This run uses the IHP SG13G2 PDK with a modified .lib file. The gates' delay, capacitance and power values were changed, so the results differ from those of the original IHP SG13G2. The other PDK files (.lef, .gds, wire RC) are unchanged.

$ cat config.mk
export PLATFORM = ihp-sg13g2
export DESIGN_NAME = regs_wb_ctrl_flat
export DESIGN_NICKNAME = d
export VERILOG_FILES = /design/src/rtl/regs_wb_ctrl_if.sv /design/src/rtl/regs_wb_ctrl.sv /design/src/flat_wrapper.sv
export SDC_FILE = /design/constraint.sdc
export NUM_CORES = 1
export LEC_CHECK = 0
export ABC_AREA = 1
export BUFFER_PORTS_ARGS = -buffer_cell sg13g2_buf_2
export CAP_MARGIN = 20
export CORE_MARGIN = 20
export CORE_UTILIZATION = 58
export CTS_CLUSTER_DIAMETER = 30
export DETAILED_ROUTE_END_ITERATION = 8
export GPL_ROUTABILITY_DRIVEN = 0
export LIB_FILES = /design/modified/sg13g2_stdcell_typ_1p20V_25C.lib
export PLACE_DENSITY = 0.82
export SLEW_MARGIN = 20
export SYNTH_ARGS = -nofsm -noshare
export SYNTH_HDL_FRONTEND = slang
export SYNTH_SLANG_ARGS = --single-unit
$ cat constraint.sdc
create_clock -name clk -period 0.9 [get_ports clk]
set_input_delay 0.135 -clock clk [delete_from_list [all_inputs] [get_ports clk]]
set_output_delay 0.135 -clock clk [all_outputs]
set_load 0.01 [all_outputs]
$ cat src/rtl/regs_wb_ctrl_if.sv
// Write-back controller bus: EX results, long-latency issue/result handshake,
// register-file write port and the busy scoreboard.
interface regs_wb_ctrl_if #(
    parameter int XLEN = 32
);
    logic            ex_valid_i;
    logic [4:0]      ex_waddr_i;
    logic [XLEN-1:0] ex_wdata_i;
    logic            lsu_issue_i;
    logic [4:0]      lsu_issue_rd_i;
    logic            lsu_valid_i;
    logic [4:0]      lsu_waddr_i;
    logic [XLEN-1:0] lsu_wdata_i;
    logic            lsu_ready_o;
    logic [4:0]      reg_waddr_o;
    logic [XLEN-1:0] reg_wdata_o;
    logic            reg_wen_o;
    logic [31:0]     busy_o;

    // Pipeline side: produces results and issues long-latency ops.
    modport master (
        output ex_valid_i, ex_waddr_i, ex_wdata_i,
        output lsu_issue_i, lsu_issue_rd_i,
        output lsu_valid_i, lsu_waddr_i, lsu_wdata_i,
        input  lsu_ready_o, reg_waddr_o, reg_wdata_o, reg_wen_o, busy_o
    );

    // Controller side.
    modport slave (
        input  ex_valid_i, ex_waddr_i, ex_wdata_i,
        input  lsu_issue_i, lsu_issue_rd_i,
        input  lsu_valid_i, lsu_waddr_i, lsu_wdata_i,
        output lsu_ready_o, reg_waddr_o, reg_wdata_o, reg_wen_o, busy_o
    );
endinterface

$ cat src/rtl/regs_wb_ctrl.sv
// Write-back controller: arbitrates the single register-file write port between
// EX results (highest priority) and late results buffered in a small FIFO,
// and keeps a busy scoreboard of in-flight long-latency destinations.
module regs_wb_ctrl #(
    parameter int XLEN       = 32,
    parameter int FIFO_DEPTH = 4
) (
    input logic           clk,
    input logic           rst,
    regs_wb_ctrl_if.slave bus
);
    localparam int PTR_W = $clog2(FIFO_DEPTH);
    localparam int CNT_W = PTR_W + 1;
    localparam logic [CNT_W-1:0] DEPTH_C = CNT_W'(FIFO_DEPTH);

    logic [XLEN-1:0]  fifo_data [FIFO_DEPTH];
    logic [4:0]       fifo_addr [FIFO_DEPTH];
    logic [PTR_W-1:0] rd_ptr;
    logic [PTR_W-1:0] wr_ptr;
    logic [CNT_W-1:0] count;

    logic             fifo_empty;
    logic             xfer;
    logic             sel_ex;
    logic             sel_pop;
    logic             sel_byp;
    logic             sel_any;
    logic             push;
    logic             pop;
    logic [4:0]       sel_waddr;
    logic [XLEN-1:0]  sel_wdata;

    logic [31:0]      busy_q;
    logic [31:0]      busy_set;
    logic [31:0]      busy_clr;
    logic [31:0]      busy_next;

    logic [4:0]       reg_waddr_q;
    logic [XLEN-1:0]  reg_wdata_q;
    logic             reg_wen_q;

    assign fifo_empty      = (count == '0);
    assign bus.lsu_ready_o = !rst && (count < DEPTH_C);
    assign xfer            = bus.lsu_valid_i && bus.lsu_ready_o;

    // Pick the write-port source: EX first, then the FIFO head, then a bypassed late result.
    always_comb begin
        sel_ex    = bus.ex_valid_i;
        sel_pop   = !bus.ex_valid_i && !fifo_empty;
        sel_byp   = !bus.ex_valid_i && fifo_empty && xfer;
        sel_any   = sel_ex || sel_pop || sel_byp;
        sel_waddr = '0;
        sel_wdata = '0;
        if (sel_ex) begin
            sel_waddr = bus.ex_waddr_i;
            sel_wdata = bus.ex_wdata_i;
        end else if (sel_pop) begin
            sel_waddr = fifo_addr[rd_ptr];
            sel_wdata = fifo_data[rd_ptr];
        end else if (sel_byp) begin
            sel_waddr = bus.lsu_waddr_i;
            sel_wdata = bus.lsu_wdata_i;
        end
        push = xfer && !sel_byp;
        pop  = sel_pop;
    end

    // Scoreboard update: a late result retiring clears its bit, a new issue sets it (set wins).
    always_comb begin
        busy_set = '0;
        busy_clr = '0;
        if (bus.lsu_issue_i && (bus.lsu_issue_rd_i != 5'd0)) begin
            busy_set = 32'd1 << bus.lsu_issue_rd_i;
        end
        if (sel_pop || sel_byp) begin
            busy_clr = 32'd1 << sel_waddr;
        end
        busy_next = ((busy_q & ~busy_clr) | busy_set) & ~32'd1;
    end

    // FIFO storage; contents need no reset because count gates every read.
    always_ff @(posedge clk) begin
        if (push && !rst) begin
            fifo_data[wr_ptr] <= bus.lsu_wdata_i;
            fifo_addr[wr_ptr] <= bus.lsu_waddr_i;
        end
    end

    // Pointers, occupancy, scoreboard and the registered write port.
    always_ff @(posedge clk) begin
        if (rst) begin
            rd_ptr      <= '0;
            wr_ptr      <= '0;
            count       <= '0;
            busy_q      <= '0;
            reg_waddr_q <= '0;
            reg_wdata_q <= '0;
            reg_wen_q   <= 1'b0;
        end else begin
            if (push) begin
                wr_ptr <= wr_ptr + PTR_W'(1);
            end
            if (pop) begin
                rd_ptr <= rd_ptr + PTR_W'(1);
            end
            case ({push, pop})
                2'b10:   count <= count + CNT_W'(1);
                2'b01:   count <= count - CNT_W'(1);
                default: count <= count;
            endcase
            busy_q      <= busy_next;
            reg_waddr_q <= sel_waddr;
            reg_wdata_q <= sel_wdata;
            reg_wen_q   <= sel_any && (sel_waddr != 5'd0);
        end
    end

    assign bus.reg_waddr_o = reg_waddr_q;
    assign bus.reg_wdata_o = reg_wdata_q;
    assign bus.reg_wen_o   = reg_wen_q;
    assign bus.busy_o      = busy_q;
endmodule

$ cat src/flat_wrapper.sv
// flat-port wrapper written by rule: the top's interface ports become plain ports
module regs_wb_ctrl_flat 
#(
    parameter int XLEN       = 32,
    parameter int FIFO_DEPTH = 4
)
  (clk, rst, bus_ex_valid_i, bus_ex_waddr_i, bus_ex_wdata_i, bus_lsu_issue_i, bus_lsu_issue_rd_i, bus_lsu_valid_i, bus_lsu_waddr_i, bus_lsu_wdata_i, bus_lsu_ready_o, bus_reg_waddr_o, bus_reg_wdata_o, bus_reg_wen_o, bus_busy_o);
  regs_wb_ctrl_if #(.XLEN(XLEN)) bus_i ();
  input logic clk;
  input logic rst;
  input wire logic [$bits(bus_i.ex_valid_i)-1:0] bus_ex_valid_i;
  input wire logic [$bits(bus_i.ex_waddr_i)-1:0] bus_ex_waddr_i;
  input wire logic [$bits(bus_i.ex_wdata_i)-1:0] bus_ex_wdata_i;
  input wire logic [$bits(bus_i.lsu_issue_i)-1:0] bus_lsu_issue_i;
  input wire logic [$bits(bus_i.lsu_issue_rd_i)-1:0] bus_lsu_issue_rd_i;
  input wire logic [$bits(bus_i.lsu_valid_i)-1:0] bus_lsu_valid_i;
  input wire logic [$bits(bus_i.lsu_waddr_i)-1:0] bus_lsu_waddr_i;
  input wire logic [$bits(bus_i.lsu_wdata_i)-1:0] bus_lsu_wdata_i;
  output wire logic [$bits(bus_i.lsu_ready_o)-1:0] bus_lsu_ready_o;
  output wire logic [$bits(bus_i.reg_waddr_o)-1:0] bus_reg_waddr_o;
  output wire logic [$bits(bus_i.reg_wdata_o)-1:0] bus_reg_wdata_o;
  output wire logic [$bits(bus_i.reg_wen_o)-1:0] bus_reg_wen_o;
  output wire logic [$bits(bus_i.busy_o)-1:0] bus_busy_o;
  assign bus_i.ex_valid_i = bus_ex_valid_i;
  assign bus_i.ex_waddr_i = bus_ex_waddr_i;
  assign bus_i.ex_wdata_i = bus_ex_wdata_i;
  assign bus_i.lsu_issue_i = bus_lsu_issue_i;
  assign bus_i.lsu_issue_rd_i = bus_lsu_issue_rd_i;
  assign bus_i.lsu_valid_i = bus_lsu_valid_i;
  assign bus_i.lsu_waddr_i = bus_lsu_waddr_i;
  assign bus_i.lsu_wdata_i = bus_lsu_wdata_i;
  assign bus_lsu_ready_o = bus_i.lsu_ready_o;
  assign bus_reg_waddr_o = bus_i.reg_waddr_o;
  assign bus_reg_wdata_o = bus_i.reg_wdata_o;
  assign bus_reg_wen_o = bus_i.reg_wen_o;
  assign bus_busy_o = bus_i.busy_o;
  regs_wb_ctrl #(.XLEN(XLEN), .FIFO_DEPTH(FIFO_DEPTH)) u_core (.clk(clk), .rst(rst), .bus(bus_i));
endmodule
$ cat ihp-sg13g2_excerpts/config.mk
# Some lines of ihp-sg13g2/config.mk
# A value set with ?= is a default, which the design's own settings replace.
export DONT_USE_CELLS += \
sg13g2_lgcp_1 \
sg13g2_sighold \
sg13g2_slgcp_1 \
sg13g2_dfrbp_2
export CORE_MARGIN ?= 17.5
export PLACE_DENSITY ?= 0.65
export MIN_ROUTING_LAYER    ?= Metal2
export MAX_ROUTING_LAYER    ?= Metal5
$ cat ihp-sg13g2_excerpts/tech.lef
# Some lines of ihp-sg13g2/lef/sg13g2_tech.lef
LAYER Metal1
  TYPE ROUTING ;
  DIRECTION HORIZONTAL ;
  PITCH 0.42 ;
  WIDTH 0.16 ;
END Metal1
LAYER Metal2
  TYPE ROUTING ;
  DIRECTION VERTICAL ;
  PITCH 0.48 ;
  WIDTH 0.20 ;
END Metal2
LAYER Metal3
  TYPE ROUTING ;
  DIRECTION HORIZONTAL ;
  PITCH 0.42 ;
  WIDTH 0.20 ;
END Metal3
LAYER Metal4
  TYPE ROUTING ;
  DIRECTION VERTICAL ;
  PITCH 0.48 ;
  WIDTH 0.20 ;
END Metal4
LAYER Metal5
  TYPE ROUTING ;
  DIRECTION HORIZONTAL ;
  PITCH 0.42 ;
  WIDTH 0.20 ;
END Metal5
# Some lines of ihp-sg13g2/lef/sg13g2_stdcell.lef
SITE CoreSite
  CLASS CORE ;
  SIZE 0.48 BY 3.78 ;
END CoreSite
$ cat ihp-sg13g2_excerpts/setRC.tcl
# Some lines of ihp-sg13g2/setRC.tcl
# kohm/um and pF/um, for estimates until the routed wires are extracted.
set_layer_rc -layer Metal2 -resistance 2.53519E-03 -capacitance 1.69121E-04
set_layer_rc -layer Metal3 -resistance 1.54329E-03 -capacitance 1.82832E-04
set_layer_rc -layer Metal4 -resistance 6.31424E-04 -capacitance 1.66454E-04
set_layer_rc -layer Metal5 -resistance 6.84051E-04 -capacitance 8.57431E-05
set_wire_rc -signal -resistance 2.07259E-03 -capacitance 1.73072E-04
set_wire_rc -clock -resistance 2.48603E-03 -capacitance 1.44812E-04
$ cat ihp-sg13g2_excerpts/modified/cells.lib
/* modified .lib (not the original values) */
/* An excerpt, not the whole library; the values are the modified ones that the flow read. Cells:
   for some kinds of gate, the type with the most instances after synthesis (run 1). It also covers
   part of the worst setup path after layout (run 1). Delay tables are given for some arcs of that
   path, cut to the rows and columns near its slews and loads. The other tables are samples, cut to
   their first index points. Everything else is left out. */
/* /design/modified/sg13g2_stdcell_typ_1p20V_25C.lib (modified) */
library (sg13g2_stdcell_typ_1p20V_25C) {
  delay_model : table_lookup;
  capacitive_load_unit (1,pf);
  leakage_power_unit : "1pW";
  time_unit : "1ns";
  voltage_unit : "1V";
  nom_voltage : 1.2;
  power_lut_template (POWER_7x7ds1) {
    variable_1 : input_transition_time;
    variable_2 : total_output_net_capacitance;
  }
  lu_table_template (TIMING_DELAY_7x7ds1) {
    variable_1 : input_net_transition;
    variable_2 : total_output_net_capacitance;
  }
  power_lut_template (passive_POWER_7x1ds1) {
    variable_1 : input_transition_time;
  }
  cell (sg13g2_a21oi_1) {
    area : 9.072;
    cell_leakage_power : 171.716;
    pin (Y) {
      direction : "output";
      function : "!((A1*A2)+B1)";
      timing () {
        related_pin : "A1";
        timing_sense : negative_unate;
        timing_type : combinational;
        cell_rise (TIMING_DELAY_7x7ds1) {
          index_1 ("0.0186, 0.0966");
          index_2 ("0.001, 0.0234");
          values ( \
            "0.0455029, 0.173342", \
            "0.0704684, 0.204827" \
          );
        }
      }
    }
    pin (A1) {
      direction : "input";
      capacitance : 0.00262211;
    }
    pin (A2) {
      direction : "input";
      capacitance : 0.00265306;
    }
    pin (B1) {
      direction : "input";
      capacitance : 0.00250411;
    }
  }
  cell (sg13g2_and2_1) {
    area : 9.072;
    cell_leakage_power : 258.707;
    pin (X) {
      direction : "output";
      function : "(A*B)";
    }
    pin (A) {
      direction : "input";
      capacitance : 0.00261884;
    }
    pin (B) {
      direction : "input";
      capacitance : 0.0026122;
    }
  }
  cell (sg13g2_and3_2) {
    area : 12.7008;
    pin (X) {
      direction : "output";
      function : "(A*B*C)";
      timing () {
        related_pin : "A";
        timing_sense : positive_unate;
        timing_type : combinational;
        cell_rise (TIMING_DELAY_7x7ds1) {
          index_1 ("0.0186, 0.0966, 0.174");
          index_2 ("0.001, 0.0468, 0.078");
          values ( \
            "0.0649942, 0.116371, 0.142919", \
            "0.0850779, 0.136841, 0.163197", \
            "0.101006, 0.153676, 0.18011" \
          );
        }
      }
    }
    pin (A) {
      direction : "input";
      capacitance : 0.00263109;
    }
    pin (B) {
      direction : "input";
      capacitance : 0.00259968;
    }
    pin (C) {
      direction : "input";
      capacitance : 0.00260368;
    }
  }
  cell (sg13g2_buf_1) {
    area : 7.2576;
    cell_leakage_power : 154.444;
    pin (X) {
      direction : "output";
      function : "A";
    }
    pin (A) {
      direction : "input";
      capacitance : 0.00233129;
    }
  }
  cell (sg13g2_buf_8) {
    area : 23.5872;
    pin (X) {
      direction : "output";
      function : "A";
      timing () {
        related_pin : "A";
        timing_sense : positive_unate;
        timing_type : combinational;
        cell_fall (TIMING_DELAY_7x7ds1) {
          index_1 ("0.0186, 0.0966");
          index_2 ("0.001, 0.1872, 0.312");
          values ( \
            "0.0422373, 0.0861513, 0.110082", \
            "0.0671327, 0.111857, 0.135828" \
          );
        }
      }
    }
    pin (A) {
      direction : "input";
      capacitance : 0.00882275;
    }
  }
  cell (sg13g2_dfrbpq_1) {
    area : 48.9888;
    cell_leakage_power : 898.508;
    pin (Q) {
      direction : "output";
      function : "IQ";
    }
    pin (CLK) {
      direction : "input";
      capacitance : 0.00229883;
      internal_power () {
        rise_power (passive_POWER_7x1ds1) {
          index_1 ("0.0186, 0.0966");
          values ( \
            "0.0122619, 0.0118332" \
          );
        }
      }
    }
    pin (D) {
      direction : "input";
      capacitance : 0.00117828;
    }
    pin (RESET_B) {
      direction : "input";
      capacitance : 0.00422193;
    }
    ff (IQ,IQN) {
      clear : "RESET_B'";
      clocked_on : "CLK";
      next_state : "D";
    }
  }
  cell (sg13g2_dfrbpq_2) {
    area : 50.8032;
    pin (Q) {
      direction : "output";
      function : "IQ";
      timing () {
        related_pin : "CLK";
        timing_sense : non_unate;
        timing_type : rising_edge;
        cell_fall (TIMING_DELAY_7x7ds1) {
          index_1 ("0.0186, 0.0966");
          index_2 ("0.001, 0.0468");
          values ( \
            "0.0967417, 0.132918", \
            "0.118536, 0.154671" \
          );
        }
      }
    }
    pin (CLK) {
      direction : "input";
      capacitance : 0.00230662;
    }
    pin (D) {
      direction : "input";
      capacitance : 0.00118132;
    }
    pin (RESET_B) {
      direction : "input";
      capacitance : 0.0042585;
    }
    ff (IQ,IQN) {
      clear : "RESET_B'";
      clocked_on : "CLK";
      next_state : "D";
    }
  }
  cell (sg13g2_inv_1) {
    area : 5.4432;
    cell_leakage_power : 96.3949;
    pin (Y) {
      direction : "output";
      function : "!(A)";
      timing () {
        related_pin : "A";
        timing_sense : negative_unate;
        timing_type : combinational;
        cell_fall (TIMING_DELAY_7x7ds1) {
          index_1 ("0.0966, 0.174");
          index_2 ("0.001, 0.0234");
          values ( \
            "0.0337316, 0.100172", \
            "0.0428458, 0.129111" \
          );
        }
      }
    }
    pin (A) {
      direction : "input";
      capacitance : 0.0029248;
    }
  }
  cell (sg13g2_nand2_1) {
    area : 7.2576;
    cell_leakage_power : 209.614;
    pin (Y) {
      direction : "output";
      function : "!(A*B)";
      internal_power () {
        related_pin : "B";
        rise_power (POWER_7x7ds1) {
          index_1 ("0.0186, 0.0966, 0.174");
          index_2 ("0.001, 0.0234");
          values ( \
            "0.00199488, 0.00214576", \
            "0.00183887, 0.00200654", \
            "0.00195784, 0.00194348" \
          );
        }
      }
    }
    pin (A) {
      direction : "input";
      capacitance : 0.00210673;
    }
    pin (B) {
      direction : "input";
      capacitance : 0.00217403;
    }
  }
  cell (sg13g2_nand2_2) {
    area : 10.8864;
    pin (Y) {
      direction : "output";
      function : "!(A*B)";
      timing () {
        related_pin : "B";
        timing_sense : negative_unate;
        timing_type : combinational;
        cell_fall (TIMING_DELAY_7x7ds1) {
          index_1 ("0.0186, 0.0966");
          index_2 ("0.001, 0.0468");
          values ( \
            "0.0315274, 0.125194", \
            "0.0539142, 0.159944" \
          );
        }
      }
    }
    pin (A) {
      direction : "input";
      capacitance : 0.00408188;
    }
    pin (B) {
      direction : "input";
      capacitance : 0.00417058;
    }
  }
  cell (sg13g2_nor2_1) {
    area : 7.2576;
    cell_leakage_power : 96.1913;
    pin (Y) {
      direction : "output";
      function : "!(A+B)";
    }
    pin (A) {
      direction : "input";
      capacitance : 0.00228051;
    }
    pin (B) {
      direction : "input";
      capacitance : 0.00218929;
    }
  }
  cell (sg13g2_nor2_2) {
    area : 10.8864;
    pin (Y) {
      direction : "output";
      function : "!(A+B)";
      timing () {
        related_pin : "B";
        timing_sense : negative_unate;
        timing_type : combinational;
        cell_rise (TIMING_DELAY_7x7ds1) {
          index_1 ("0.0186, 0.0966");
          index_2 ("0.001, 0.0234");
          values ( \
            "0.0326139, 0.104283", \
            "0.0541641, 0.139904" \
          );
        }
      }
    }
    pin (A) {
      direction : "input";
      capacitance : 0.00435249;
    }
    pin (B) {
      direction : "input";
      capacitance : 0.00420324;
    }
  }
  cell (sg13g2_o21ai_1) {
    area : 9.072;
    cell_leakage_power : 273.542;
    pin (Y) {
      direction : "output";
      function : "!((A1+A2)*B1)";
      timing () {
        related_pin : "A2";
        timing_sense : negative_unate;
        timing_type : combinational;
        cell_rise (TIMING_DELAY_7x7ds1) {
          index_1 ("0.0186, 0.0966");
          index_2 ("0.001, 0.0234, 0.039");
          values ( \
            "0.0339206, 0.125491, 0.187767", \
            "0.0509805, 0.146155, 0.208635" \
          );
        }
      }
      internal_power () {
        related_pin : "B1";
        rise_power (POWER_7x7ds1) {
          index_1 ("0.0186, 0.0966");
          index_2 ("0.001, 0.0234, 0.039");
          values ( \
            "0.001519, 0.00197964, 0.0019728", \
            "0.00138144, 0.00176794, 0.00180289" \
          );
        }
      }
    }
    pin (A1) {
      direction : "input";
      capacitance : 0.00266352;
    }
    pin (A2) {
      direction : "input";
      capacitance : 0.00263907;
    }
    pin (B1) {
      direction : "input";
      capacitance : 0.00253561;
    }
  }
  cell (sg13g2_tiehi) {
    area : 7.2576;
    cell_leakage_power : 72.5826;
    pin (L_HI) {
      direction : "output";
      function : "1";
    }
  }
  cell (sg13g2_xnor2_1) {
    area : 14.5152;
    cell_leakage_power : 446.016;
    pin (Y) {
      direction : "output";
      function : "!(A^B)";
      timing () {
        related_pin : "A";
        timing_sense : non_unate;
        timing_type : combinational;
        cell_rise (TIMING_DELAY_7x7ds1) {
          index_1 ("0.0186, 0.0966");
          index_2 ("0.001, 0.0234, 0.039");
          values ( \
            "0.0549401, 0.188279, 0.27911", \
            "0.0827572, 0.220769, 0.311968" \
          );
        }
      }
    }
    pin (A) {
      direction : "input";
      capacitance : 0.00421634;
    }
    pin (B) {
      direction : "input";
      capacitance : 0.00381623;
    }
  }
}
Results with the modified .lib:
After elaboration in Yosys (flattened, before gate mapping)

Memories as Yosys holds them, arrays and structs flattened. A register that Yosys moved wholly into a read port is not among the register bits.
Cells that the tools add are included.

Register bits after elaboration: 77
Bits in writable memories: 148
Input bits: 84
Output and inout port bits: 71
Word-level logic and storage cells: 57
Memories: 2

Add/sub/neg operators: 4
Order comparisons: 1
Eq/ne operators: 2
Shift-type cells: 2
Mux-type cells: 15
Bitwise gates (word level): 3
Reduce and logical (&&, ||, !) cells: 20

Memories:

| name             | words | bits a word | read ports | clocked after Yosys merged registers in | write ports | RTL line           | text |
|---|---|---|---|---|---|---|---|
| u_core.fifo_data | 4     | 32          | 1          | 1                                       | 1           | regs_wb_ctrl.sv:16 | `logic [XLEN-1:0] fifo_data [FIFO_DEPTH];` |
| u_core.fifo_addr | 4     | 5           | 1          | 1                                       | 1           | regs_wb_ctrl.sv:17 | `logic [4:0] fifo_addr [FIFO_DEPTH];` |

Operators by type and width:

| operator               | count |
|---|---|
| $mux W32               | 5 |
| $shl A1 B5 Y32 const A | 2 |
| $and A32 B32 Y32       | 1 |
| $not A32 Y32           | 1 |
| $or A32 B32 Y32        | 1 |
| $mux W5                | 3 |
| $reduce_bool A5 Y1     | 2 |
| $logic_and A1 B1 Y1    | 9 |
| $mux W2                | 4 |
| $pmux W3 S2            | 1 |
| $add A2 B1 Y2 const B  | 2 |
| $logic_not A1 Y1       | 4 |
| $add A3 B1 Y3 const B  | 1 |
| $logic_not A3 Y1       | 1 |
| $logic_or A1 B1 Y1     | 3 |
| $lt A3 B3 Y1 const B   | 1 |
| $sub A3 B1 Y3 const B  | 1 |
| $eq A2 B1 Y1 const B   | 1 |
| $eq A2 B2 Y1 const B   | 1 |
| $mux W1                | 2 |
| $reduce_bool A2 Y1     | 1 |

Depth between registers and ports, before layout

Gate-level depths: netlist (run 1).

Depth after elaboration: 12
Depth in mapped cells: 16
Mapped depth without buffers: 13

Worst setup path after synthesis (run 1)

No wires, ideal clock.

Path type: input to register
Start: input rst
End: register u_core.busy_q[11], in the netlist u_core.bus.busy_o[11]
Library setup time: 66 ps
Arrival: 802 ps
Data required time: 834 ps
Setup slack: 33 ps
Stages on the path: 13
Buffers on the path: 3
Path through: nor2_2 -> and3_2 -> nand2_2 -> buf_4 -> o21ai_1 -> buf_8 -> inv_8 -> o21ai_1 -> nor2_2 -> buf_8 -> and3_1 -> o21ai_1 -> and2_1

Longest elaborated chain between the ends: 12
Elaborated cells between the ends (all ways): 13
Classes of those cells: shift (1); mux (4); bitwise (3); reduce/logical (5)

RTL lines:

| element              | RTL line            | text |
|---|---|---|
| start, declared      | flat_wrapper.sv:10  | `input logic rst;` |
| $logic_not A1 Y1     | regs_wb_ctrl.sv:43  | `assign bus.lsu_ready_o = !rst && (count < DEPTH_C);` |
| $logic_and A1 B1 Y1  | regs_wb_ctrl.sv:43  |  |
| $logic_and A1 B1 Y1  | regs_wb_ctrl.sv:44  | `assign xfer = bus.lsu_valid_i && bus.lsu_ready_o;` |
| $logic_and A1 B1 Y1  | regs_wb_ctrl.sv:50  | `sel_byp = !bus.ex_valid_i && fifo_empty && xfer;` |
| $mux W5              | regs_wb_ctrl.sv:60  | `end else if (sel_byp) begin` |
| $mux W5              | regs_wb_ctrl.sv:57  | `end else if (sel_pop) begin` |
| $mux W5              | regs_wb_ctrl.sv:54  | `if (sel_ex) begin` |
| $shl A1 B5 Y32       | regs_wb_ctrl.sv:76  | `busy_clr = 32'd1 << sel_waddr;` |
| $mux W32             | regs_wb_ctrl.sv:75  | `if (sel_pop \|\| sel_byp) begin` |
| $not A32 Y32         | regs_wb_ctrl.sv:78  | `busy_next = ((busy_q & ~busy_clr) \| busy_set) & ~32'd1;` |
| $and A32 B32 Y32     | regs_wb_ctrl.sv:78  |  |
| $or A32 B32 Y32      | regs_wb_ctrl.sv:78  |  |
| end signal, assigned | regs_wb_ctrl.sv:111 | `busy_q <= busy_next;` |
| end, declared        | regs_wb_ctrl.sv:33  | `logic [31:0] busy_q;` |

Several ways; a longest one is shown, not always the timed one.
A chain may end at the register's enable or synchronous reset.

Worst setup path after layout (run 1)

Start: register u_core.count[0]
End: register u_core.busy_q[26], in the netlist u_core.bus.busy_o[26]

Longest elaborated chain between the ends: 12
Elaborated cells between the ends (all ways): 17
Classes of those cells: order compare (1); shift (1); mux (4); bitwise (3); reduce/logical (8)

RTL lines:

| element                | RTL line            | text |
|---|---|---|
| start, declared        | regs_wb_ctrl.sv:20  | `logic [CNT_W-1:0] count;` |
| start signal, assigned | regs_wb_ctrl.sv:107 | `2'b10: count <= count + CNT_W'(1);` |
| start signal, assigned | regs_wb_ctrl.sv:108 | `2'b01: count <= count - CNT_W'(1);` |
| start signal, assigned | regs_wb_ctrl.sv:109 | `default: count <= count;` |
| $lt A3 B3 Y1           | regs_wb_ctrl.sv:43  |  |
| $logic_and A1 B1 Y1    | regs_wb_ctrl.sv:43  |  |
| $logic_and A1 B1 Y1    | regs_wb_ctrl.sv:44  |  |
| $logic_and A1 B1 Y1    | regs_wb_ctrl.sv:50  |  |
| $mux W5                | regs_wb_ctrl.sv:60  |  |
| $mux W5                | regs_wb_ctrl.sv:57  |  |
| $mux W5                | regs_wb_ctrl.sv:54  |  |
| $shl A1 B5 Y32         | regs_wb_ctrl.sv:76  |  |
| $mux W32 (*)           | regs_wb_ctrl.sv:75  |  |
| $not A32 Y32 (*)       | regs_wb_ctrl.sv:78  |  |
| $and A32 B32 Y32 (*)   | regs_wb_ctrl.sv:78  |  |
| $or A32 B32 Y32 (*)    | regs_wb_ctrl.sv:78  |  |

Mark *: on every way between the ends. The rest lies on a longest branch, timed or not.

Cells and area after synthesis (run 1), for the excerpt's cell types

Instances and area:

| cell                          | count | area (um2) |
|---|---|---|
| o21ai_1                       | 364   | 3302.2 |
| dfrbpq_1                      | 226   | 11071.5 |
| inv_1                         | 204   | 1110.4 |
| nand2_1                       | 188   | 1364.4 |
| a21oi_1                       | 69    | 626.0 |
| buf_1                         | 49    | 355.6 |
| nor2_1                        | 38    | 275.8 |
| and2_1                        | 36    | 326.6 |
| nand2_2                       | 14    | 152.4 |
| and3_2                        | 10    | 127.0 |
| buf_8                         | 6     | 141.5 |
| nor2_2                        | 6     | 65.3 |
| xnor2_1                       | 1     | 14.5 |
| tiehi                         | 1     | 7.3 |
| types not in the excerpt (12) | 109   | 1106.8 |
| total                         | 1321  | 20047.3 |

Cell delays on the worst setup path of the routed design (run 1)

Extracted parasitics: loads include the wires, and delays are computed at the effective capacitance, not at the whole load.

Path type: register to register
Clock arrival at the launching flip-flop: 0.2424 ns

Arcs:

| cell     | pins   | transitions | wire delay to the input (ns) | input slew (ns) | fanout | output load (pF) | cell delay (ns) |
|---|---|---|---|---|---|---|---|
| dfrbpq_2 | CLK->Q | rise->fall  | 0.0000                       | 0.0126          | 2      | 0.0182           | 0.1085 |
| inv_4    | A->Y   | fall->rise  | 0.0002                       | 0.0236          | 2      | 0.0116           | 0.0217 |
| nand2_2  | B->Y   | rise->fall  | 0.0001                       | 0.0168          | 2      | 0.0122           | 0.0538 |
| buf_2    | A->X   | fall->fall  | 0.0002                       | 0.0447          | 2      | 0.0090           | 0.0563 |
| nor2_2   | B->Y   | fall->rise  | 0.0001                       | 0.0183          | 2      | 0.0116           | 0.0662 |
| nand2_2  | B->Y   | rise->fall  | 0.0001                       | 0.0667          | 3      | 0.0216           | 0.0906 |
| buf_8    | A->X   | fall->fall  | 0.0003                       | 0.0723          | 5      | 0.0256           | 0.0652 |
| o21ai_1  | A2->Y  | fall->rise  | 0.0003                       | 0.0177          | 2      | 0.0176           | 0.1014 |
| inv_1    | A->Y   | rise->fall  | 0.0004                       | 0.1175          | 1      | 0.0100           | 0.0648 |
| nand2_2  | A->Y   | fall->rise  | 0.0002                       | 0.0461          | 4      | 0.0231           | 0.0591 |
| and3_2   | A->X   | rise->rise  | 0.0002                       | 0.0561          | 2      | 0.0169           | 0.0924 |
| nand2_2  | A->Y   | rise->fall  | 0.0002                       | 0.0343          | 2      | 0.0143           | 0.0585 |
| o21ai_1  | A2->Y  | fall->rise  | 0.0003                       | 0.0515          | 1      | 0.0134           | 0.0927 |
| o21ai_1  | B1->Y  | rise->fall  | 0.0003                       | 0.0954          | 1      | 0.0080           | 0.0502 |
| and2_1   | A->X   | fall->fall  | 0.0001                       | 0.0445          | 1      | 0.0034           | 0.0426 |

Arrival: 1.2695 ns
Data required time: 1.0801 ns
Setup slack: -0.1894 ns

Results with the modified .lib:
==> impl_metrics.json, run 1 <==
{
  "fp.coreArea_um2": 33600,
  "cts_sinks": 226,
  "gr-usage-all-layers": 0.125,
  "initial_core_util": 0.596,
  "max_freq_mhz": 918,
  "portBuffers": 153,
  "wl_per_cell_um": 31.5,
  "vias_per_cell": 6.39,
  "synth_area_leaders": "dfrbpq_1 (55%), o21ai_1 (16%), nand2_1 (6.8%)",
  "die_w_um": 226,
  "cts_made_buffers": 80,
  "peakVddDrop_v": 0.0190,
  "io-pin-count": 155,
  "cts_htree_levels": 4,
  "critical_path.startpoint": "u_core.count[0]$_SDFFE_PP0P_",
  "p_leak_nw": 895,
  "slew_headroom": 0.874,
  "worst_path_most_repeated_cell": "nand2_2",
  "maxCapViolCount": 0,
  "antenna_found_initial": 0,
  "ys_seq_elements": 226,
  "cts_root_buf": "buf_8",
  "drt_iter0_markers": 1296,
  "finClkSkew_ns": 0.00601,
  "place_hpwl_um": 32200,
  "min_period_ns": 1.09,
  "first_pass_iters": 5,
  "synthTopCellsByCount": "o21ai_1 (364), dfrbpq_1 (226), inv_1 (204)",
  "clock_latency_ns": 0.25,
  "cts.clk_slew.worst_paths_ns": 0.01,
  "netlist_area_um2": 20000,
  "regToRegStartpoint": "u_core.count[0]$_SDFFE_PP0P_",
  "postSynthAreaPerCell_um2": 15.2,
  "crit_type": "reg -> reg",
  "critPathRequiredTime_ns": 1.08,
  "drcViolationCount": 0,
  "cp_slowest_cell": "dfrbpq_2",
  "finalCritPeriodShare": 1.21,
  "hold_viol": 0,
  "yosysMostFrequentCell": "o21ai_1",
  "yosys.area.top_type": "dfrbpq_1",
  "crit_fanout": 5,
  "rsz0062_at_grt": "yes",
  "final_max_slew_viol_count": 0,
  "synth_cells": 1321,
  "drive_gt1_frac": 0.247,
  "taps": 0,
  "grt_pass1_wl_um": 74700,
  "min_path_cells": 3,
  "reg2reg_depth": 14,
  "wirelength_um": 62000,
  "crit_arrival_ns": 1.27,
  "hold_start": "bus_lsu_wdata_i[0]",
  "grt_max_degree": 17,
  "ant_nets": 0,
  "synthFlopType": "dfrbpq_1",
  "hold_path_class": "in -> reg",
  "setup_ws_ns": -0.189,
  "n_antenna_cell": 0,
  "grt_pass1_vias": 10727,
  "crit_path_cell_trace": "inv_4 -> nand2_2 -> buf_2 -> nor2_2 -> nand2_2 -> buf_8 -> o21ai_1 -> inv_1 -> nand2_2 -> and3_2 -> nand2_2 -> o21ai_1 -> o21ai_1 -> and2_1",
  "start_kind": "register",
  "cts_tree": "done",
  "critPathMaxStageDelay_ns": 0.11,
  "hold_slack_ns": 0.0279,
  "violations": "max-fanout violations, negative setup slack",
  "post-route-cell-area_um2": 29900,
  "rows": 48,
  "yosys_warnings": 1,
  "setup_viol": 142,
  "r2r_end": "u_core.bus.busy_o[26]$_SDFF_PP0_",
  "status": "finished, violations left",
  "die_y_um": 226,
  "dieArea_um2": 51000,
  "powerDensity_nw_per_um2": 1340,
  "synth.distinct_cells": 26,
  "yosysSeqAreaShare": 0.552,
  "vias": 12583,
  "drv_fanout": 1,
  "hold_end": "u_core.fifo_data[3][0]$_DFFE_PP_",
  "grt_overflow": 0,
  "syn_to_final_growth_pct": 49.3,
  "synth_top_cell_area_share": 0.552,
  "finalNetCount": 2010,
  "endpoint_kind": "register",
  "clock_path_buffers": 3,
  "place_area_um2": 23800,
  "worstMarginPinSlew_ns": 0.317,
  "reg2reg_setup_slack_ns": -0.19
}
## critical path: cells and delay by family, from the launching register on
| kind | cells | cell delay, ns |
|---|---|---|
| compound gates | 3 | 0.24 |
| buf+inv | 4 | 0.21 |
| flops | 1 | 0.11 |
| simple gates | 7 | 0.46 |
## layer usage
metal | GRT usage | vias up | wire length [um]
Metal5 | 0 | - | 248
Metal4 | 0.00790 | 45 | 9320
Metal3 | 0.172 | 1196 | 22500
Metal2 | 0.338 | 5871 | 30000
Metal1 | - | 5471 | -
## repair_timing
action                                  in CTS  in global routing
hold buffers                                28                  2
endpoints found under the hold margin       28                  2
setup buffers                               16                 24
cloned                                       0                  0
resized for setup                           12                191
pin swaps                                   13                 22
endpoints found under the setup margin      59                171
## cells in the final DEF, fill, tap and decap left out, drive strengths merged, types with 30 or more instances in the layout
cell type | synthesis | routed
a21oi | 69 | 69
and2 | 36 | 36
dfrbpq | 226 | 226
o21ai | 364 | 364
nor2 | 44 | 44
buf | 88 | 472
nand3 | 34 | 34
dlygate4sd3 | 0 | 30
tiehi | 1 | 226
inv | 214 | 222
nand2 | 202 | 202
## through the flow
step	instances	TNS [ns]	util	power, W	worst slack, ns
finish	1968	-8.04	0.890	0.0400	-0.189
global route	1968	-19.05	0.890	0.0409	-0.246
CTS	1945	-0.363	0.847	0.0388	-0.0335
detailed placement	1778	-3.07	0.707	0.0204	-0.0703
global placement	1776	-0.752	0.707	0.0203	-0.0264
floorplan	1546	0	-	0.0194	0.0329
## kinds of logic (layout without fill, tap and decap cells)
family / after synthesis / in the layout / share of synthesized area
buffers and inverters: 302 / 724 / 0.101
and+or+nand+nor: 354 / 354 / 0.147
AOI/OAI and AO/OA: 436 / 436 / 0.198
xor gates and xnor gates: 1 / 1 / 0.000724
DFF: 226 / 226 / 0.552
other: 2 / 227 / 0.000724
## sequential cells by signal, indices dropped and copies added (netlist names), named ones only
name / flops
u_core.wr_ptr: 2
u_core.fifo_data: 128
u_core.bus.reg_wen_o: 1
u_core.count: 3
u_core.bus.reg_waddr_o: 5
u_core.rd_ptr: 2
u_core.fifo_addr: 20
u_core.bus.busy_o: 31
u_core.bus.reg_wdata_o: 32
## cell type report
| class | count | area, um^2 |
|---|---|---|
| Sequential cell | 226 | 11100 |
| Clock inverter | 8 | 61.7 |
| Inverter | 214 | 1230 |
| Timing Repair Buffer | 386 | 4640 |
| Multi-Input combinational cell | 791 | 7210 |
| Fill cell | 877 | 3690 |
| Clock buffer | 116 | 4060 |
| Tie cell | 227 | 1650 |
## power by group
| group | switching [W] | internal [W] |
|---|---|---|
| Clock | 0.00489 | 0.0136 |
| Sequential | 0.000603 | 0.0173 |
| Combinational | 0.00215 | 0.00139 |
| Total | 0.00764 | 0.0324 |
## worst max-delay path by stage
stage / endpoint / slack, ns
floorplan: u_core.bus.busy_o[11]$_SDFF_PP0_ / 0.03
global placement: u_core.fifo_data[1][21]$_DFFE_PP_ / -0.03
detailed placement: u_core.fifo_data[3][26]$_DFFE_PP_ / -0.07
CTS: u_core.bus.busy_o[10]$_SDFF_PP0_ / -0.03
global route: u_core.bus.busy_o[26]$_SDFF_PP0_ / -0.25
finish: u_core.bus.busy_o[26]$_SDFF_PP0_ / -0.19
Note: power is estimated with default switching activity, not from simulation.
==> run 2, diff against run 1 <==
--- a/config.mk
+++ b/config.mk
@@ -7,7 +7,7 @@
 export LEC_CHECK = 0
 export ABC_AREA = 1
 export BUFFER_PORTS_ARGS = -buffer_cell sg13g2_buf_2
-export CAP_MARGIN = 20
+export CAP_MARGIN = 40
 export CORE_MARGIN = 20
 export CORE_UTILIZATION = 58
 export CTS_CLUSTER_DIAMETER = 30
==> constraint.sdc (replaced) <==
create_clock -name clk -period 1.1 [get_ports clk]
set_input_delay 0.165 -clock clk [delete_from_list [all_inputs] [get_ports clk]]
set_output_delay 0.165 -clock clk [all_outputs]
set_load 0.01 [all_outputs]
Results with the modified .lib:
==> run 2 against run 1 <==
The run ends with max-fanout violations unresolved. Clock skew fell by 0.00078 ns. Largest power group unchanged. Clock power fell by 21%. Final area fell by 8.0%. Critical path depth fell by 2. Combinational power fell by 38%. Routed wire length fell by 31%. Sequential share of layout area rose by 3.2 points. Die area did not move. Cell count fell by 5.1%. Core utilization fell by 7.1 points. Clock-buffer cell count fell by 2. Maximum frequency rose by 6.9%.
==> impl_metrics.json, run 2 (same netlist as run 1, synthesis figures left out) <==
{
  "hold_path_class": "in -> reg",
  "violations": "max-fanout violations",
  "clock_latency_ns": 0.25,
  "crit_arrival_ns": 1.20,
  "finalCritPeriodShare": 0.926,
  "drt_iter0_markers": 533,
  "p_leak_nw": 933,
  "cts_sinks": 226,
  "start_kind": "register",
  "grt_max_degree": 17,
  "cts_made_buffers": 80,
  "post-route-cell-area_um2": 27500,
  "taps": 0,
  "grt_overflow": 0,
  "r2r_end": "u_core.bus.busy_o[29]$_SDFF_PP0_",
  "endpoint_kind": "register",
  "reg2reg_setup_slack_ns": 0.08,
  "portBuffers": 153,
  "clock_path_buffers": 3,
  "top_register": "u_core.fifo_data",
  "drv_fanout": 1,
  "final_max_slew_viol_count": 0,
  "drcViolationCount": 0,
  "fp.coreArea_um2": 33600,
  "cts_root_buf": "buf_8",
  "drive_gt1_frac": 0.171,
  "dieArea_um2": 51000,
  "n_antenna_cell": 0,
  "peakVddDrop_v": 0.0395,
  "setup_viol": 0,
  "vias": 10205,
  "dp.cells": 1743,
  "setup_ws_ns": 0.0811,
  "die_w_um": 226,
  "wl_per_cell_um": 23.0,
  "hold_viol": 0,
  "max_freq_mhz": 981,
  "cts_tree": "done",
  "hold_end": "u_core.fifo_data[3][16]$_DFFE_PP_",
  "min_period_ns": 1.02,
  "layout_commonest_cell": "o21ai_1",
  "layout_common_cells": "o21ai_1 (364), dfrbpq_1 (226), tiehi (226), inv_1 (204), nand2_1 (188)",
  "critPathRequiredTime_ns": 1.28,
  "powerDensity_nw_per_um2": 1140,
  "crit_fanout": 8,
  "crit_type": "reg -> reg",
  "hold_start": "bus_lsu_wdata_i[16]",
  "largest_reg_flops": 128,
  "slew_headroom": 0.893,
  "wirelength_um": 43000,
  "place_area_um2": 23400,
  "cts.clk_slew.worst_paths_ns": 0.01,
  "die_y_um": 226,
  "finalNetCount": 1914,
  "status": "finished, violations left",
  "worstMarginPinSlew_ns": 0.268,
  "ant_nets": 0,
  "cts_htree_levels": 4,
  "rows": 48,
  "min_path_cells": 3,
  "io-pin-count": 155,
  "initial_core_util": 0.596,
  "syn_to_final_growth_pct": 37.4,
  "post-place-ws_ns": 0.0282,
  "vias_per_cell": 5.46,
  "gr-usage-all-layers": 0.112,
  "maxCapViolCount": 0,
  "place_hpwl_um": 31200,
  "reg2reg_depth": 12,
  "antenna_found_initial": 0,
  "finClkSkew_ns": 0.00523,
  "grt_pass1_vias": 10149,
  "grt_pass1_wl_um": 68100,
  "stdcell_count": 1868,
  "first_pass_iters": 5
}
[run 2: cell type report]
cell class / instances / area, um^2
flip-flops and latches: 226 / 11100
multi-input cells: 791 / 6930
fillers: 1285 / 6080
clock buffers: 114 / 4040
repair buffers: 290 / 2600
tie cells: 227 / 1650
inverters: 214 / 1210
clock inverters: 6 / 43.5
[run 2: where the power goes]
part | switching [W] | internal, W
Sequential | 0.000363 | 0.0142
Combinational | 0.00133 | 0.000862
Clock | 0.00364 | 0.0111
Total | 0.00533 | 0.0261
[run 2: per-stage QoR]
| step | util | power (W) | hold slack (ns) | TNS, ns |
|---|---|---|---|---|
| final | 0.819 | 0.0314 | 0.0301 | 0 |
| after floorplan | - | 0.0159 | 0.156 | 0 |
| after detailed placement | 0.695 | 0.0166 | 0.165 | 0 |
| after global routing | 0.819 | 0.0323 | 0.00161 | -0.00126 |
| after global placement | 0.695 | 0.0165 | 0.161 | 0 |
| after CTS | 0.817 | 0.0315 | 0.00343 | 0 |
[run 2: how the worst max path moves through the flow]
stage,to,slack [ns],cells after the start
detailed placement,u_core.bus.busy_o[14]$_SDFF_PP0_,0.03,12
finish,u_core.bus.busy_o[29]$_SDFF_PP0_,0.08,12
floorplan,u_core.bus.busy_o[11]$_SDFF_PP0_,0.20,13
global placement,u_core.bus.busy_o[6]$_SDFF_PP0_,0.07,12
global route,u_core.bus.busy_o[29]$_SDFF_PP0_,-0.001,12
CTS,u_core.fifo_data[3][14]$_DFFE_PP_,0.07,11
[run 2: critical path: stages, from the launching register on]
cell and delay [ns]:
dfrbpq_1 0.12, inv_2 0.06, buf_1 0.10, nand2_1 0.06, nand3_1 0.05, nand3_1 0.08, nand3_1 0.05, buf_2 0.06
buf_1 0.10, buf_1 0.13, and3_1 0.09, o21ai_1 0.03, and2_1 0.03
[run 2: repair_timing]
| item | 4_1_cts | 5_1_grt |
|---|---|---|
| hold endpoints to repair | 1 | 3 |
| gates resized for setup | 0 | 3 |
| hold buffers | 1 | 3 |
| endpoints found under the setup margin | 0 | 31 |
| setup buffers | 0 | 1 |
[run 2: per-layer routing]
layer	global-route usage	wire [um]
Metal3	0.165	17500
Metal5	0	0
Metal2	0.294	23300
Metal4	0.00447	2150
==> run 3, diff against run 2 <==
--- a/config.mk
+++ b/config.mk
@@ -8,7 +8,8 @@
 export ABC_AREA = 1
 export BUFFER_PORTS_ARGS = -buffer_cell sg13g2_buf_2
 export CAP_MARGIN = 40
-export CORE_MARGIN = 20
+export CORE_ASPECT_RATIO = 1.1
+export CORE_MARGIN = 30
 export CORE_UTILIZATION = 58
 export CTS_CLUSTER_DIAMETER = 30
 export DETAILED_ROUTE_END_ITERATION = 8
Results with the modified .lib:
==> run 3 against run 2 <==
The run still ends with max-fanout violations unresolved. Maximum frequency shrank 5.7%. Clock skew up 0.0095 ns. Clock-buffer cell count fell by 2. Combinational power increased by 2%. Power up 0.27%. Global-route usage decreased by 1.4 points. Cell count up 0.11%. Critical path depth grew 2. Core utilization shrank 0.86 points. Clock power about the same. Routed wire length is 6.2% higher. Critical path type is now in -> reg. Critical endpoint is now u_core.bus.busy_o[20]$_SDFF_PP0_.
==> impl_metrics.json, run 3 (same netlist as run 1, synthesis figures left out) <==
{
  "critPathMaxStageDelay_ns": 0.24,
  "powerDensity_nw_per_um2": 1140,
  "peakVddDrop_v": 0.0152,
  "grt_max_degree": 17,
  "r2r_end": "u_core.bus.busy_o[24]$_SDFF_PP0_",
  "io-pin-count": 155,
  "dieArea_um2": 60500,
  "gr-usage-all-layers": 0.0979,
  "maxCapViolCount": 0,
  "grt_overflow": 0,
  "syn_to_final_growth_pct": 37.7,
  "p_sw_frac": 0.171,
  "critical_path.startpoint": "rst",
  "cp_slowest_cell": "dlygate4sd3_1",
  "wl_per_cell_um": 24.4,
  "slew_headroom": 0.871,
  "critPathRequiredTime_ns": 1.28,
  "die_y_um": 255,
  "cts_root_buf": "buf_8",
  "setup_tns_ns": 0,
  "layout_commonest_cell": "o21ai_1",
  "place_hpwl_um": 32600,
  "drive_gt1_frac": 0.178,
  "finalNetCount": 1912,
  "drv_fanout": 1,
  "initial_core_util": 0.589,
  "violations": "max-fanout violations",
  "cts_htree_levels": 4,
  "worstSetupEndpoint": "u_core.bus.busy_o[20]$_SDFF_PP0_",
  "top_register": "u_core.fifo_data",
  "grt_pass1_vias": 9987,
  "first_pass_iters": 5,
  "final_max_slew_viol_count": 0,
  "clock_latency_ns": 0.25,
  "max_freq_mhz": 926,
  "vias": 10282,
  "cts_made_buffers": 74,
  "finClkSkew_ns": 0.0147,
  "crit_path_cell_trace": "dlygate4sd3_1 -> buf_2 -> nor2_2 -> and3_2 -> nand2_2 -> buf_1 -> o21ai_1 -> inv_1 -> nand2_2 -> and3_2 -> nand2_2 -> o21ai_1 -> o21ai_1 -> and2_1",
  "regToRegStartpoint": "u_core.count[0]$_SDFFE_PP0P_",
  "drt_iter0_markers": 656,
  "utilization": 0.811,
  "endpoint_kind": "register",
  "status": "finished, violations left",
  "ant_nets": 0,
  "grt_pass1_wl_um": 68900,
  "p_int_w": 0.0261,
  "finalCritPeriodShare": 0.982,
  "drcViolationCount": 0,
  "rows": 51,
  "min_period_ns": 1.08,
  "n_antenna_cell": 0,
  "start_kind": "input pin",
  "cts_sinks": 226,
  "reg2reg_depth": 12,
  "taps": 0,
  "p_seq_frac": 0.461,
  "wirelength_um": 45700,
  "crit_type": "in -> reg",
  "worstMarginPinSlew_ns": 0.323,
  "layout_common_cells": "o21ai_1 (364), dfrbpq_1 (226), tiehi (226), inv_1 (203), nand2_1 (183)",
  "antenna_found_initial": 0,
  "hold_slack_ns": 0.0308,
  "reg2reg_setup_slack_ns": 0.10,
  "power_frac_clock": 0.468,
  "power_w": 0.0315,
  "switchingPower_w": 0.00538,
  "fp.coreArea_um2": 34100,
  "hold_viol": 0,
  "dp.cells": 1739,
  "p_leak_nw": 965,
  "portBuffers": 153,
  "pwr-share-comb": 0.071,
  "stdcell_count": 1870,
  "hold_path_class": "in -> reg",
  "crit_arrival_ns": 1.26,
  "largest_reg_flops": 128,
  "setup_viol": 0,
  "crit_fanout": 5,
  "cts_tree": "done",
  "cts.clk_slew.worst_paths_ns": 0.01,
  "rsz0062_at_grt": "yes",
  "clock_path_buffers": 3,
  "vias_per_cell": 5.50,
  "die_w_um": 237
}
[run 3: worst min-delay path by stage]
stage	startpoint	to	slack [ns]	depth (start not counted)
floorplan	u_core.fifo_addr[1][3]$_DFFE_PP_	u_core.fifo_addr[1][3]$_DFFE_PP_	0.16	2
global placement	u_core.fifo_data[2][0]$_DFFE_PP_	u_core.fifo_data[2][0]$_DFFE_PP_	0.16	2
detailed placement	u_core.fifo_addr[2][0]$_DFFE_PP_	u_core.fifo_addr[2][0]$_DFFE_PP_	0.16	2
CTS	bus_lsu_wdata_i[1]	u_core.fifo_data[3][1]$_DFFE_PP_	0.009	3
global route	bus_lsu_wdata_i[26]	u_core.fifo_data[3][26]$_DFFE_PP_	0.007	3
finish	bus_lsu_wdata_i[1]	u_core.fifo_data[3][1]$_DFFE_PP_	0.03	3
[run 3: worst max-delay path, delay by kind of cell]
family          cells  cell delay (ns)
simple gates        7             0.48
buf+inv             4             0.43
compound gates      3             0.21
[run 3: what timing repair did]
action | 4_1_cts | 5_1_grt
setup buffers | 0 | 5
setup endpoints to repair | 0 | 80
endpoints found under the hold margin | 1 | 7
hold buffers | 1 | 7
gates resized for setup | 0 | 22
[run 3: cell type report]
cell class	count	area [um^2]
flip-flops and latches	226	11100
repair buffers	294	2640
clock buffers	112	4040
tie cells	227	1650
clock inverters	6	43.5
multi-input cells	791	6950
fillers	1323	6450
inverters	214	1210
[run 3: power by group through the flow]
| stage | registers, W | logic (W) | clock network [W] |
|---|---|---|---|
| final | 0.0145 | 0.00224 | 0.0148 |
| after global routing | 0.0146 | 0.00254 | 0.0152 |
| after CTS | 0.0145 | 0.00217 | 0.0148 |
| after detailed placement | 0.0146 | 0.00208 | 0 |
| after global placement | 0.0145 | 0.00199 | 0 |
| after floorplan | 0.0145 | 0.00140 | 0 |
[run 3: metal layers]
metal	up-vias	wire, um	GRT usage
Metal3	320	18300	0.141
Metal4	0	2130	0.00129
Metal2	4682	25200	0.262
Metal5	-	0	0
Metal1	5280	-	-
[run 3: per-stage QoR]
step / cell area (um^2) / setup WS (ns)
2_1_floorplan: 21700 / 0.203
3_3_place_gp: 23300 / 0.0383
3_5_place_dp: 23300 / 0.0336
4_1_cts: 27400 / 0.0268
5_1_grt: 27600 / -0.0357
6_report: 27600 / 0.0198
